<file path="config.mk">
export PLATFORM = asap7
export DESIGN_NAME = musb_timer
export DESIGN_NICKNAME = d
export VERILOG_FILES = /design/src/rtl/musb_timer_defines.sv /design/src/rtl/timer_prescaler.sv /design/src/rtl/musb_timer.sv
export SDC_FILE = /design/constraint.sdc
export NUM_CORES = 1
export LEC_CHECK = 0
export BUFFER_PORTS_ARGS = -buffer_cell BUFx4_ASAP7_75t_R
export CAP_MARGIN = 15
export CELL_PAD_IN_SITES_DETAIL_PLACEMENT = 1
export CELL_PAD_IN_SITES_GLOBAL_PLACEMENT = 1
export CORE_UTILIZATION = 40
export CORNER = TC
export DETAILED_ROUTE_END_ITERATION = 6
export PLACE_DENSITY_LB_ADDON = 0.1
export RECOVER_POWER = 100
export SYNTH_ARGS = -nofsm -noshare
export SYNTH_HDL_FRONTEND = slang
export SYNTH_SLANG_ARGS = --single-unit
</file>
<file path="constraint.sdc">
# times in ps, capacitances in fF
create_clock -name clk -period 1179 [get_ports clk]
set_input_delay 58.95 -clock clk [delete_from_list [all_inputs] [get_ports clk]]
set_output_delay 58.95 -clock clk [all_outputs]
set_load 0.5 [all_outputs]
</file>
<file path="src/rtl/musb_timer_defines.sv">
// rtl/musb_timer_defines.sv - register map, bit indices and bus FSM states shared by musb_timer
package musb_timer_defines;

  localparam logic [1:0] TIMER_CTRL    = 2'd0;
  localparam logic [1:0] TIMER_COUNT   = 2'd1;
  localparam logic [1:0] TIMER_COMPARE = 2'd2;
  localparam logic [1:0] TIMER_STATUS  = 2'd3;

  localparam int CTRL_EN           = 0;
  localparam int CTRL_AUTO_RELOAD  = 1;
  localparam int CTRL_IE           = 2;
  localparam int CTRL_PRESCALE_LSB = 16;

  localparam int STATUS_MATCH = 0;
  localparam int STATUS_OVF   = 1;

  typedef enum logic {
    IDLE = 1'b0,
    RESP = 1'b1
  } bus_state_e;

  // Replace only the bytes whose write strobe is set.
  function automatic logic [31:0] byte_merge(input logic [31:0] old_val,
                                             input logic [31:0] new_val,
                                             input logic [3:0]  lanes);
    logic [31:0] res;
    res = old_val;
    for (int i = 0; i < 4; i++) begin
      if (lanes[i]) res[8*i +: 8] = new_val[8*i +: 8];
    end
    return res;
  endfunction

endpackage

</file>
<file path="src/rtl/timer_prescaler.sv">
// rtl/timer_prescaler.sv - divides the bus clock into one tick every prescale+1 cycles
module timer_prescaler #(
  parameter int PRESCALE_WIDTH = 16
) (
  input  logic                      clk,
  input  logic                      rst,
  input  logic                      enable,
  input  logic [PRESCALE_WIDTH-1:0] prescale,
  input  logic                      restart,
  output logic                      tick
);

  logic [PRESCALE_WIDTH-1:0] cnt_q, cnt_d;

  assign tick = enable && (cnt_q == prescale);

  always_comb begin
    cnt_d = cnt_q + PRESCALE_WIDTH'(1);
    if (!enable || restart || tick) cnt_d = '0;
  end

  always_ff @(posedge clk or negedge rst) begin
    if (!rst) cnt_q <= '0;
    else      cnt_q <= cnt_d;
  end

endmodule

</file>
<file path="src/rtl/musb_timer.sv">
// rtl/musb_timer.sv - memory-mapped 32-bit timer/compare slave with level match interrupt
module musb_timer
  import musb_timer_defines::*;
#(
  parameter int PRESCALE_WIDTH = 16
) (
  input  logic        clk,
  input  logic        rst,
  input  logic [3:0]  timer_address,
  input  logic [31:0] timer_data_i,
  input  logic [3:0]  timer_wr,
  input  logic        timer_enable,
  output logic [31:0] timer_data_o,
  output logic        timer_ready,
  output logic        timer_interrupt
);

  localparam logic [31:0] CTRL_MASK =
    (((32'd1 << PRESCALE_WIDTH) - 32'd1) << CTRL_PRESCALE_LSB) |
    (32'd1 << CTRL_EN) | (32'd1 << CTRL_AUTO_RELOAD) | (32'd1 << CTRL_IE);

  bus_state_e  state_q, state_d;
  logic [31:0] ctrl_q, ctrl_d;
  logic [31:0] count_q, count_d;
  logic [31:0] compare_q, compare_d;
  logic [1:0]  status_q, status_d;
  logic [31:0] rdata_q, rdata_d;

  logic [1:0]  reg_sel;
  logic        access, is_write;
  logic        wr_ctrl, wr_count, wr_compare, wr_status;
  logic        tick, match_hit, ovf_hit;
  logic [1:0]  status_set, status_clr;
  logic [31:0] rd_mux;
  logic        unused_addr_bits;

  assign reg_sel          = timer_address[3:2];
  assign unused_addr_bits = ^timer_address[1:0];

  // Accesses are only taken in IDLE, so a held enable yields one access every two cycles.
  assign access     = (state_q == IDLE) && timer_enable;
  assign is_write   = |timer_wr;
  assign wr_ctrl    = access && is_write && (reg_sel == TIMER_CTRL);
  assign wr_count   = access && is_write && (reg_sel == TIMER_COUNT);
  assign wr_compare = access && is_write && (reg_sel == TIMER_COMPARE);
  assign wr_status  = access && is_write && (reg_sel == TIMER_STATUS);

  timer_prescaler #(
    .PRESCALE_WIDTH(PRESCALE_WIDTH)
  ) u_prescaler (
    .clk      (clk),
    .rst      (rst),
    .enable   (ctrl_q[CTRL_EN]),
    .prescale (ctrl_q[CTRL_PRESCALE_LSB +: PRESCALE_WIDTH]),
    .restart  (wr_ctrl && (|timer_wr[3:2])),
    .tick     (tick)
  );

  always_comb begin
    state_d = state_q;
    case (state_q)
      IDLE:    if (timer_enable) state_d = RESP;
      RESP:    state_d = IDLE;
      default: state_d = IDLE;
    endcase
  end

  always_comb begin
    rd_mux = '0;
    case (reg_sel)
      TIMER_CTRL:    rd_mux = ctrl_q;
      TIMER_COUNT:   rd_mux = count_q;
      TIMER_COMPARE: rd_mux = compare_q;
      TIMER_STATUS:  rd_mux = {30'd0, status_q};
      default:       rd_mux = '0;
    endcase
  end

  always_comb begin
    match_hit = tick && (count_q == compare_q);
    ovf_hit   = tick && !match_hit && (count_q == 32'hFFFF_FFFF);

    count_d = count_q;
    if (tick) begin
      count_d = (match_hit && ctrl_q[CTRL_AUTO_RELOAD]) ? 32'd0 : count_q + 32'd1;
    end
    // A bus write to COUNT overrides whatever the tick would have produced.
    if (wr_count) count_d = byte_merge(count_q, timer_data_i, timer_wr);

    compare_d = compare_q;
    if (wr_compare) compare_d = byte_merge(compare_q, timer_data_i, timer_wr);

    ctrl_d = ctrl_q;
    if (wr_ctrl) ctrl_d = byte_merge(ctrl_q, timer_data_i, timer_wr) & CTRL_MASK;

    status_set               = '0;
    status_set[STATUS_MATCH] = match_hit;
    status_set[STATUS_OVF]   = ovf_hit;
    status_clr               = (wr_status && timer_wr[0]) ? timer_data_i[1:0] : 2'b00;
    // Set is applied after clear so a same-cycle hardware event is never lost.
    status_d = (status_q & ~status_clr) | status_set;

    rdata_d = rdata_q;
    if (access) rdata_d = is_write ? 32'd0 : rd_mux;
  end

  always_ff @(posedge clk or negedge rst) begin
    if (!rst) begin
      state_q   <= IDLE;
      ctrl_q    <= '0;
      count_q   <= '0;
      compare_q <= '0;
      status_q  <= '0;
      rdata_q   <= '0;
    end else begin
      state_q   <= state_d;
      ctrl_q    <= ctrl_d;
      count_q   <= count_d;
      compare_q <= compare_d;
      status_q  <= status_d;
      rdata_q   <= rdata_d;
    end
  end

  assign timer_data_o    = rdata_q;
  assign timer_ready     = (state_q == RESP);
  assign timer_interrupt = ctrl_q[CTRL_IE] & status_q[STATUS_MATCH];

endmodule

</file>
==> results of run 1 <==
state kept, by name, indices dropped and copies added, names as in the netlist:
register	count
compare_q	32
count_q	32
timer_data_o	32
ctrl_q	19
u_prescaler.cnt_q	16
status_q	2
timer_ready	1
repair_timing:
action | 4_1_cts | 5_1_grt
hold buffers | 2 | 15
endpoints found under the hold margin | 5 | 20
setup buffers | 0 | 0
worst min-delay path by stage:
stage	start	slack (ps)	cells after the start	endpoint
floorplan	rst	38	0	compare_q[0]
global placement	timer_data_o[2]	57	1	timer_data_o[2]
detailed placement	timer_data_o[15]	57	1	timer_data_o[15]
CTS	timer_data_i[19]	0.6	2	ctrl_q[19]
global route	timer_data_i[29]	0.006	2	ctrl_q[29]
finish	timer_data_i[26]	5	2	ctrl_q[26]
per-stage QoR:
step / util [%] / cells / hold slack (ps) / worst slack, ps / total power [uW]
4_1_cts: 47.4 / 1103 / 0.605 / 659 / 410
6_report: 47.8 / 1118 / 4.98 / 597 / 409
2_1_floorplan: - / 909 / 37.8 / 771 / 250
3_3_place_gp: 45.6 / 1070 / 56.6 / 632 / 276
3_5_place_dp: 45.6 / 1070 / 57.2 / 627 / 276
5_1_grt: 47.8 / 1118 / 0.00644 / 576 / 422
cell type report:
cell class              count  area share (%)
clock inverters            10           0.638
repair buffers             95            6.70
multi-input cells         519            42.3
clock buffers              21            3.04
flip-flops and latches    134            37.7
tie cells                 134            4.35
well taps                 124            2.68
inverters                  81            2.64
cells in the mapped netlist (all sizes together):
library cell | count | area, um^2
OR3 | 24 | 2.10
AOI211 | 1 | 0.175
AND2 | 25 | 2.19
BUF | 41 | 3.19
OA21 | 46 | 4.69
DFFASRHQN | 134 | 50.8
OA31 | 1 | 0.219
AND3 | 27 | 2.36
INV | 81 | 3.54
AO222 | 1 | 0.175
AOI21 | 7 | 0.816
XOR2 | 45 | 7.22
AO21 | 67 | 5.86
TIEHI | 1 | 0.0437
NOR3 | 2 | 0.321
OR2 | 19 | 1.66
AO22 | 2 | 0.262
OA211 | 6 | 0.700
AO221 | 19 | 2.78
OR4 | 25 | 2.57
NOR2 | 32 | 2.80
OAI21 | 7 | 0.816
AOI22 | 3 | 0.437
OA22 | 30 | 4.37
NAND3 | 1 | 0.160
OR5 | 7 | 0.816
XNOR2 | 7 | 1.15
OAI22 | 32 | 4.67
AO32 | 10 | 1.17
AND4 | 4 | 0.408
NAND2 | 69 | 6.04
cell families after synthesis:
kind of cell           count (synthesis)
XOR/XNOR                              52
buffers and inverters                122
flip-flops                           134
AND/OR/NAND/NOR                      235
AO/OA/AOI/OAI                        232
other                                  1
critical path, stage by stage (launching register included):
cell	delay (ps)
DFFASRHQNx1	62
NAND2x1	27
INVx2	12
BUFx2	109
AND4x1	130
BUFx2	89
OR2x2	59
AO221x1	37
OA21x2	22
cells in the final DEF (no fill, tap or decap), types with 2 or more instances in the layout:
cell / n
AND2x2: 25
AND3x1: 27
AND4x1: 4
AO21x1: 67
AO221x1: 18
AO22x1: 2
AO32x1: 10
AOI21x1: 7
AOI22x1: 3
BUFx10: 17
BUFx2: 23
BUFx4: 73
BUFx8: 3
DFFASRHQNx1: 134
INVx1: 80
INVx3: 4
INVx4: 3
INVx5: 3
NAND2x1: 69
NOR2x1: 32
NOR3x1: 2
OA211x2: 6
OA21x2: 46
OA22x2: 30
OAI21x1: 7
OAI22x1: 32
OR2x2: 19
OR3x1: 24
OR4x1: 24
OR5x1: 7
TIEHIx1: 134
XNOR2x1: 2
XNOR2x2: 5
XOR2x2: 45
layer usage:
layer	part of all wire [%]	global-route usage (%)	wire length, um
M5	2.3	2.57	67
M7	0	0	0
M3	47	18.6	1370
M2	44	25.1	1260
M4	6.7	2.17	194
M6	0	0	0
report_power, final:
part / internal [uW] / leakage [uW] / total [uW] / switching [uW]
Clock: 75.1 / 0.00705 / 134 / 59.0
Combinational: 65.6 / 0.0652 / 113 / 46.9
Sequential: 131 / 0.0222 / 163 / 31.0
Total: 272 / 0.0944 / 409 / 137
==> reports/metrics.csv, run 1 <==
stage;metric;value;unit
place;port bufs;74;
outcome;status;finished, violations left;
pwr;leakage;0.0944;uW
drt;DRC;0;
global_routing;wire length of the first global-routing pass;4.34;mm
drt;number of vias per cell;7.46;
clock_tree;Bufs on Longest Clock Path;2;
timing;clock skew;6.59;ps
floorplanning;Core Area;282;um^2
place;gpl congestion;0.578;
logic_synthesis;Netlist cell types;37;
logic_synthesis;largest family of logic cells by synthesized area;compound AO/OA/AOI/OAI gates;
clock_tree;CTS tree;built;
floorplanning;I/O pin count;77;
logic_synthesis;YS warnings;1;
final_layout;P&R area growth vs syn;17.7;%
drt;Post-Route WL;2.89;mm
final_layout;multi-input logic area;56.9;um^2
global_routing;pin count of the biggest net entering global routing;76;
final_layout;Storage cell area;50.8;um^2
floorplanning;die area;358;um^2
timing;Tcrit/Tclk final;49.3;%
timing;Fin. Hold Viols;0;
floorplanning;initial core utilization;40.6;%
final_layout;Ant. Diodes;0;
timing;worst-margin pin slew;339;ps
drt;DR WL/cell;2.59;um
place;Cell Area, Placed;129;um^2
setup_path;Setup crit end kind;flip-flop;
final_layout;share of post-route cells with drive strength above 1;30.9;%
drt;drt initial violations;248;
clock_tree;H-tree levels;4;
logic_synthesis;Mean Syn Cell Area;0.148;um^2
final_layout;FILL cells;1831;
drt;via count;8340;
timing;fmax;1.72;GHz
logic_synthesis;register area share after synthesis;44.4;%
timing;setup violators final;0;
logic_synthesis;compound-gate portion of the synthesized area;23.7;%
pwr;P per Cell Area;3040;nW/um^2
clock_tree;CTS Sinks;134;
place;Post-DP HPWL;2.04;mm
final_layout;fin area;135;um^2
final_layout;final net count;1025;
timing;Max Slew Vio Count;101;
worst_hold_path;classification of the worst-slack hold path;input pin to flip-flop;
global_routing;Tot GR Track Use;9.84;%
clock_tree;TritonCTS Buffers;17;
logic_synthesis;Gate Count Post-Synth;776;
global_routing;grt total ovfl;0;
floorplanning;die height;18.9;um
clock_tree;clock-pin slew on the worst setup and hold paths;16;ps
setup_path;worst setup path end;count_q[25];
timing;RSZ-0062 raised after global routing;no;
timing;Setup TNS;0;ps
setup_path;Setup crit start kind;flip-flop;
run;max_cap viols;0;
logic_synthesis;adder-cell share of the synthesized area;0;%
setup_path;Crit Reg-Reg Startpoint;timer_ready;
clock_tree;root buffer cell;BUFx4;
clock_tree;Worst-Skew Late Latency;87;ps
setup_path;crit path max fanout;37;
setup_path;r2r endpoint;count_q[25];
timing;worst rel slew slack;-5.84;%
setup_path;Worst Path Required;1245;ps
setup_path;Worst Path Arrival;648;ps
floorplanning;die span in x;18.9;um
setup_path;Worst R2R Path Depth;8;
setup_path;Reg2Reg Setup Slack;597;ps
drt;post-route ant nets;0;
drt;TritonRoute pass-1 iters;4;
clock_tree;CTS-repair resized insts;0;
timing;clock period minus worst slack;582;ps
logic_synthesis;area of the mapped netlist;115;um^2
floorplanning;Cell Rows;62;
setup_path;CP Class;flip-flop to flip-flop;
pwr;Max VDD drop;961;uV
global_routing;vias in the first global route;7364;
setup_path;Crit. Startpoint;timer_ready;
logic_synthesis;FF+latch count, synth;134;
outcome;failing checks;max-slew violations;
logic_synthesis;Simple-Gate Fraction of Synth Area;18.7;%
logic_synthesis;xor and xnor area share after synthesis;7.31;%
Power figures use the tool's default switching activity.
==> run 2: changes to the inputs <==
==> constraint.sdc (replaced) <==
# times in ps, capacitances in fF
create_clock -name clk -period 490 [get_ports clk]
set_input_delay 24.5 -clock clk [delete_from_list [all_inputs] [get_ports clk]]
set_output_delay 24.5 -clock clk [all_outputs]
set_load 0.5 [all_outputs]
==> run 2 against run 1 <==
The flow still finishes with violations (max-slew violations); sequential power increased by 140%; cell area up 4.3%; worst setup slack lost 560 ps; global-route usage rose by 0.19 points; total power grew 150%; die area unchanged; core utilization is 2.0 points higher; wire length grew 2.9%; critical path depth unchanged; clock skew down 0.39 ps; largest power group unchanged; highest routed layer unchanged.
==> reports/metrics.csv, run 2 (same netlist as run 1, synthesis figures left out) <==
stage;metric;value;unit;change
worst_hold_path;classification of the worst-slack hold path;input pin to flip-flop;;
worst_hold_path;hold path depth;4;;+2
timing;clock skew;6.20;ps;-0.392 ps
drt;drt initial violations;266;;+7.3%
setup_path;Worst Path Arrival;533;ps;-115 ps
clock_tree;clock-pin slew on the worst setup and hold paths;17;ps;about the same
timing;Tcrit/Tclk final;93.3;%;+44 points
timing;clock period minus worst slack;457;ps;-124 ps
final_layout;most frequent cells in the layout;DFFASRHQNx1 (134), TIEHIx1 (134), BUFx2 (91), INVx1 (81), BUFx4 (74);;
place;gpl congestion;0.587;;+1.5%
pwr;Max VDD drop;2220;uV;+130%
global_routing;wire length of the first global-routing pass;4.45;mm;+2.7%
setup_path;Crit path max-delay family;buffers and inverters;;
floorplanning;Cell Rows;62;;unchanged
global_routing;vias in the first global route;7815;;+6.1%
pwr;Flop pwr share;38.8;%;-0.9 points
pwr;leakage;0.100;uW;+6.0%
setup_path;Worst R2R Path Depth;8;;unchanged
timing;worst-margin pin slew;405;ps;+66.0 ps
pwr;combinational share of power;28.3;%;+0.8 points
place;Post-DP HPWL;2.06;mm;+1.1%
clock_tree;H-tree levels;4;;unchanged
run;max_cap viols;0;;unchanged
clock_tree;Bufs on Longest Clock Path;2;;unchanged
setup_path;CP max stage cell;AND4x1;;
setup_path;Setup crit end kind;flip-flop;;
drt;DRC;0;;unchanged
final_layout;P&R area growth vs syn;22.7;%;
global_routing;Tot GR Track Use;10.0;%;+0.19 points
clock_tree;CTS Sinks;134;;unchanged
floorplanning;initial core utilization;40.6;%;unchanged
place;port bufs;74;;unchanged
final_layout;share of post-route cells with drive strength above 1;35.6;%;+4.7 points
outcome;failing checks;max-slew violations;;
timing;Max Slew Vio Count;78;;-23%
setup_path;CP Class;flip-flop to flip-flop;;
setup_path;CP Buf/Inv Count;3;;unchanged
pwr;P_sw;340;uW;+150%
floorplanning;die span in x;18.9;um;unchanged
drt;number of vias per cell;7.28;;-2.4%
clock_tree;root buffer cell;BUFx4;;
setup_path;Reg2Reg Setup Slack;33;ps;-565 ps
floorplanning;Core Area;282;um^2;unchanged
pwr;Pint;663;uW;+140%
floorplanning;die area;358;um^2;unchanged
final_layout;Ant. Diodes;0;;unchanged
setup_path;CP peak stage delay;101;ps;-29 ps
final_layout;fin cells;1192;;+6.6%
global_routing;pin count of the biggest net entering global routing;78;;+2.6%
setup_path;crit path max fanout;21;;-43%
timing;Fin. Hold Viols;0;;unchanged
floorplanning;die height;18.9;um;unchanged
setup_path;worst path cell trace;NAND2x1 -> INVx1 -> AND4x1 -> BUFx2 -> OR4x1 -> INVx1 -> AO21x1 -> AO32x1;;
clock_tree;buffer count from post-CTS setup fixing;0;;unchanged
setup_path;Worst Path Required;566;ps;-679 ps
global_routing;grt total ovfl;0;;unchanged
setup_path;Setup crit start kind;flip-flop;;
outcome;status;finished, violations left;;
timing;setup violators final;0;;unchanged
pwr;P per Cell Area;7140;nW/um^2;+140%
timing;Setup TNS;0;ps;unchanged
drt;via count;8680;;+4.1%
worst_hold_path;Hold Path Origin;timer_data_i[12];;
clock_tree;TritonCTS Buffers;17;;unchanged
timing;RSZ-0062 raised after global routing;no;;
setup_path;Crit Reg-Reg Startpoint;timer_ready;;
setup_path;most used cell, CP;INVx1;;
drt;Post-Route WL;2.98;mm;+2.9%
timing;fmax;2.19;GHz;+27%
floorplanning;I/O pin count;77;;unchanged
drt;DR WL/cell;2.50;um;-3.5%
timing;worst rel slew slack;-26.5;%;-21 points
drt;post-route ant nets;0;;unchanged
pwr;Sw Ratio;33.9;%;+0.45 points
final_layout;final net count;1098;;+7.1%
clock_tree;Worst-Skew Late Latency;86;ps;about the same
clock_tree;CTS tree;built;;
setup_path;r2r endpoint;count_q[20];;
pwr;Clock power frac;32.9;%;about the same
worst_hold_path;Hold Crit Endpoint;compare_q[12];;
drt;TritonRoute pass-1 iters;4;;unchanged
place;DP Cell Count;1076;;+0.56%
[run 2: changes by cell type in the layout (fill, tap and decap cells not counted), moves of 3 or more]
cell,change
BUFx2,+68
BUFx3,+5
INVx3,-4
INVx4,+3
INVx6,+3
[run 2: repair_timing]
action                    CTS  global route
hold endpoints to repair  170            13
resized for setup           0             0
hold buffers               72            12
[run 2: worst reg2reg max path, stage delays in order, from the launching register on]
cell         delay [ps]
DFFASRHQNx1          62
NAND2x1              26
INVx1                83
AND4x1              103
BUFx2                77
OR4x1                37
INVx1                 8
AO21x1               21
AO32x1               32
[run 2: layer usage]
metal | up-vias | wire length [um] | GRT usage (%)
M2 | 5015 | 1290 | 25.6
M6 | 0 | 0 | 0
M3 | 465 | 1410 | 19.2
M1 | 3138 | - | -
M5 | 0 | 67 | 2.53
M4 | 62 | 205 | 1.88
M7 | - | 0 | 0
[run 2: layout make-up]
| type | instances | area, um^2 |
|---|---|---|
| Multi-Input combinational cell | 519 | 56.9 |
| Sequential cell | 134 | 50.8 |
| Inverter | 81 | 3.54 |
| Clock buffer | 21 | 4.02 |
| Clock inverter | 11 | 1.30 |
| Tap cell | 124 | 3.62 |
| Tie cell | 134 | 5.86 |
| Timing Repair Buffer | 168 | 14.4 |
| Fill cell | 1846 | 142 |
[run 2: worst max path at each step]
| stage | startpoint | end | slack, ps | cells after the start |
|---|---|---|---|---|
| 2_1_floorplan | count_q[4] | count_q[29] | 82 | 8 |
| 3_3_place_gp | u_prescaler.cnt_q[2] | count_q[10] | 49 | 7 |
| 3_5_place_dp | u_prescaler.cnt_q[2] | count_q[10] | 49 | 7 |
| 4_1_cts | u_prescaler.cnt_q[2] | count_q[10] | 45 | 7 |
| 5_1_grt | timer_ready | count_q[29] | 20 | 7 |
| 6_report | timer_ready | count_q[20] | 33 | 8 |
[run 2: through the flow]
stage	hold WS [ps]	total power (uW)	worst slack, ps	area (um^2)	util [%]
floorplan	3.34	603	81.8	120	-
global placement	56.8	665	49.0	129	45.8
detailed placement	57.0	666	48.8	129	45.8
CTS	1.01	1000	45.1	140	49.6
global route	0.270	1030	19.8	141	49.8
finish	4.91	1000	32.7	141	49.8
[run 2: power by group through the flow]
stage	Sequential, uW	Clock (uW)	Combinational, uW
floorplan	379	0	224
global placement	395	0	270
detailed placement	395	0	271
CTS	389	333	282
global route	393	344	295
finish	389	331	284
==> run 3: changes to the inputs <==
--- a/config.mk
+++ b/config.mk
@@ -5,14 +5,13 @@
 export SDC_FILE = /design/constraint.sdc
 export NUM_CORES = 1
 export LEC_CHECK = 0
+export ABC_AREA = 1
+export ABC_CLOCK_PERIOD_IN_PS = 490
 export BUFFER_PORTS_ARGS = -buffer_cell BUFx4_ASAP7_75t_R
 export CAP_MARGIN = 15
-export CELL_PAD_IN_SITES_DETAIL_PLACEMENT = 1
-export CELL_PAD_IN_SITES_GLOBAL_PLACEMENT = 1
 export CORE_UTILIZATION = 40
 export CORNER = TC
 export DETAILED_ROUTE_END_ITERATION = 6
-export PLACE_DENSITY_LB_ADDON = 0.1
 export RECOVER_POWER = 100
 export SYNTH_ARGS = -nofsm -noshare
 export SYNTH_HDL_FRONTEND = slang
==> run 3 against run 2 <==
The flow now finishes without violations; count of clock-buffer cells in the layout up 3; critical path depth unchanged; synthesized area up 13%; synthesized cell count up 17%; wire length down 1.5%; flip-flop and latch count unchanged.
==> reports/metrics.csv, run 3 <==
stage;metric;value;unit;change
outcome;status;finished clean;;
global_routing;Tot GR Track Use;9.05;%;-0.98 points
clock_tree;CTS Sinks;134;;unchanged
global_routing;GR peak layer;M2;;
clock_tree;Worst-Skew Late Latency;87;ps;about the same
pwr;P per Cell Area;9220;nW/um^2;+29%
pwr;Max VDD drop;3510;uV;+58%
setup_path;Worst Path Arrival;496;ps;-38 ps
floorplanning;die area;401;um^2;+12%
timing;Tcrit/Tclk final;88.0;%;-5.3 points
drt;M4 Routed Length;231;um;+13%
logic_synthesis;post-synth top area share;39.1;%;-5.3 points
final_layout;fin area;156;um^2;+11%
timing;clock skew;6.20;ps;-0.00279 ps
setup_path;Worst Path Required;555;ps;-11 ps
timing;Worst Slack Setup Final;58.9;ps;+26.2 ps
drt;Post-Route WL;2.93;mm;-1.5%
timing;fmax;2.32;GHz;+6.1%
run;max_cap viols;0;;unchanged
place;Place WS;93.8;ps;+45.0 ps
drt;WL M3;1.43;mm;+1.1%
logic_synthesis;area leader, netlist;DFFASRHQNx1;;
drt;DRC;0;;unchanged
drt;DR WL/cell;2.20;um;-12%
logic_synthesis;Mean Syn Cell Area;0.143;um^2;-3.0%
clock_tree;TritonCTS Buffers;17;;unchanged
clock_tree;H-tree levels;4;;unchanged
final_layout;final net count;1233;;+12%
drt;number of vias per cell;6.85;;-5.9%
timing;RSZ-0062 raised after global routing;no;;
clock_tree;CTS-repair resized insts;0;;unchanged
final_layout;most frequent cells in the layout;DFFASRHQNx1 (134), TIEHIx1 (134), INVx1 (127), NOR2x1 (104), BUFx2 (89);;
logic_synthesis;leading post-synthesis cells by cell area;DFFASRHQNx1 (39%), XOR2x2 (8.5%), NOR2x1 (7.0%);;
clock_tree;CTS tree;built;;
floorplanning;Core Area;320;um^2;+14%
logic_synthesis;commonest register cell after synthesis;DFFASRHQNx1;;
pwr;Flop pwr share;31.3;%;-7.5 points
setup_path;Setup crit start kind;flip-flop;;
place;gpl congestion;0.549;;-6.4%
logic_synthesis;Netlist cell types;35;;-5.4%
timing;setup violators final;0;;unchanged
timing;worst-margin pin slew;266;ps;-139 ps
pwr;leakage;0.110;uW;+10%
pwr;total power;1440;uW;+43%
setup_path;Setup crit end kind;flip-flop;;
timing;worst rel slew slack;16.9;%;+43 points
final_layout;share of post-route cells with drive strength above 1;27.8;%;-7.8 points
worst_hold_path;Hold Path Origin;timer_wr[0];;
timing;Setup TNS;0;ps;unchanged
floorplanning;die height;20.0;um;+5.8%
floorplanning;I/O pin count;77;;unchanged
pwr;P_sw;544;uW;+60%
logic_synthesis;async set-reset flop share out of synthesis;100;%;unchanged
global_routing;pin count of the biggest net entering global routing;61;;-22%
setup_path;Crit Reg-Reg Startpoint;u_prescaler.cnt_q[0];;
floorplanning;die span in x;20.0;um;+5.8%
global_routing;vias in the first global route;8390;;+7.4%
global_routing;wire length of the first global-routing pass;4.55;mm;+2.2%
pwr;Clock power frac;24.2;%;-8.7 points
setup_path;CP Class;flip-flop to flip-flop;;
drt;drt initial violations;162;;-39%
logic_synthesis;YS warnings;1;;unchanged
clock_tree;Bufs on Longest Clock Path;2;;unchanged
logic_synthesis;count leader, synth;DFFASRHQNx1;;
pwr;combinational share of power;44.6;%;+16 points
logic_synthesis;FF+latch count, synth;134;;unchanged
timing;Max Slew Vio Count;0;;-100%
logic_synthesis;register area share after synthesis;39.1;%;-5.3 points
worst_hold_path;classification of the worst-slack hold path;input pin to flip-flop;;
clock_tree;root buffer cell;BUFx4;;
logic_synthesis;Gate Count Post-Synth;907;;+17%
global_routing;grt total ovfl;0;;unchanged
global_routing;routing usage on M2;22.1;%;-3.6 points
floorplanning;initial core utilization;40.5;%;-0.066 points
pwr;Sw Ratio;37.9;%;+4.0 points
place;Post-DP HPWL;2.06;mm;-0.20%
clock_tree;clock-pin slew on the worst setup and hold paths;18;ps;about the same
drt;via count;9147;;+5.4%
setup_path;crit path max fanout;22;;+4.8%
timing;clock period minus worst slack;431;ps;-26.2 ps
timing;Fin. Hold Viols;0;;unchanged
worst_hold_path;hold path depth;4;;unchanged
place;port bufs;74;;unchanged
global_routing;M4 Use GR;2.37;%;+0.50 points
final_layout;Ant. Diodes;0;;unchanged
setup_path;Crit. Startpoint;u_prescaler.cnt_q[0];;
pwr;Pint;892;uW;+34%
logic_synthesis;area of the mapped netlist;130;um^2;+13%
global_routing;GR Util M3;17.9;%;-1.3 points
floorplanning;Cell Rows;66;;+6.5%
clock_tree;buffer count from post-CTS setup fixing;0;;unchanged
drt;M2 wire length;1.21;mm;-6.3%
place;Cell Area, Placed;145;um^2;+12%
logic_synthesis;Synth top cells by count;DFFASRHQNx1 (134), INVx1 (127), NOR2x1 (104), XOR2x2 (69), AND3x1 (63);;
drt;TritonRoute pass-1 iters;4;;unchanged
drt;post-route ant nets;0;;unchanged
setup_path;Worst R2R Path Depth;8;;unchanged
final_layout;P&R area growth vs syn;19.9;%;
[run 3: cell types whose count changed after synthesis, moves of 25 or more]
cell     change
NAND2x1     -25
INVx1       +46
NAND3x1     +34
NOR2x1      +72
AND3x1      +36
OA22x2      -30
OA21x2      -35
AOI21x1     +32
AO22x1      +52
[run 3: critical path, stage by stage (launching register included)]
cell,delay (ps)
DFFASRHQNx1,79
XOR2x2,46
NOR3x1,14
NAND2x1,21
NOR3x1,40
NAND3x1,99
BUFx6f,62
NAND3x1,17
AOI21x1,16
[run 3: cell type report]
cell class,count,area [um^2]
fill,1689,165
multi-input combinational,605,69.4
inverter,128,5.64
tap,132,3.85
tie,134,5.86
clock inverter,8,0.685
clock buffer,24,4.74
timing repair buffer,170,14.8
sequential,134,50.8
[run 3: kinds of logic after synthesis]
family / share of synthesized area [%]
buffers and inverters: 7.14
DFF: 39.1
other: 0.0337
xor gates and xnor gates: 9.38
and+or+nand+nor: 25.4
AOI/OAI and AO/OA: 19.0
[run 3: path summary, 6_finish.rpt]
| check | endpoint | slack [ps] |
|---|---|---|
| max | count_q[18] | 59 |
| min | compare_q[0] | 5 |
| min in group asynchronous | count_q[16] | 30 |
| max reg2reg | count_q[18] | 59 |
| min reg2reg | timer_data_o[1] | 59 |
| max in group asynchronous | count_q[5] | 264 |
[run 3: repair_timing]
| action | in CTS | in global routing |
|---|---|---|
| endpoints found under the setup margin | 0 | 0 |
| hold endpoints to repair | 161 | 4 |
| hold buffers | 80 | 4 |
[run 3: power groups by stage]
stage	clock network (uW)	registers [uW]	logic (uW)
floorplan	0	437	568
global placement	0	455	625
detailed placement	0	455	628
CTS	350	449	642
global route	361	455	671
finish	347	449	640
[run 3: layer usage]
layer / share of wire, % / vias up
M1: - / 3431
M7: 0 / -
M3: 49 / 420
M2: 41 / 5235
M4: 7.9 / 61
M5: 2.1 / 0
M6: 0 / 0
[run 3: per-stage QoR]
stage	hold slack [ps]	instances	utilization (%)
after global routing	0.388	1335	48.6
final	5.09	1335	48.6
after CTS	1.17	1331	48.7
after global placement	58.5	1219	45.2
after detailed placement	58.9	1219	45.2
after floorplan	3.34	1040	-
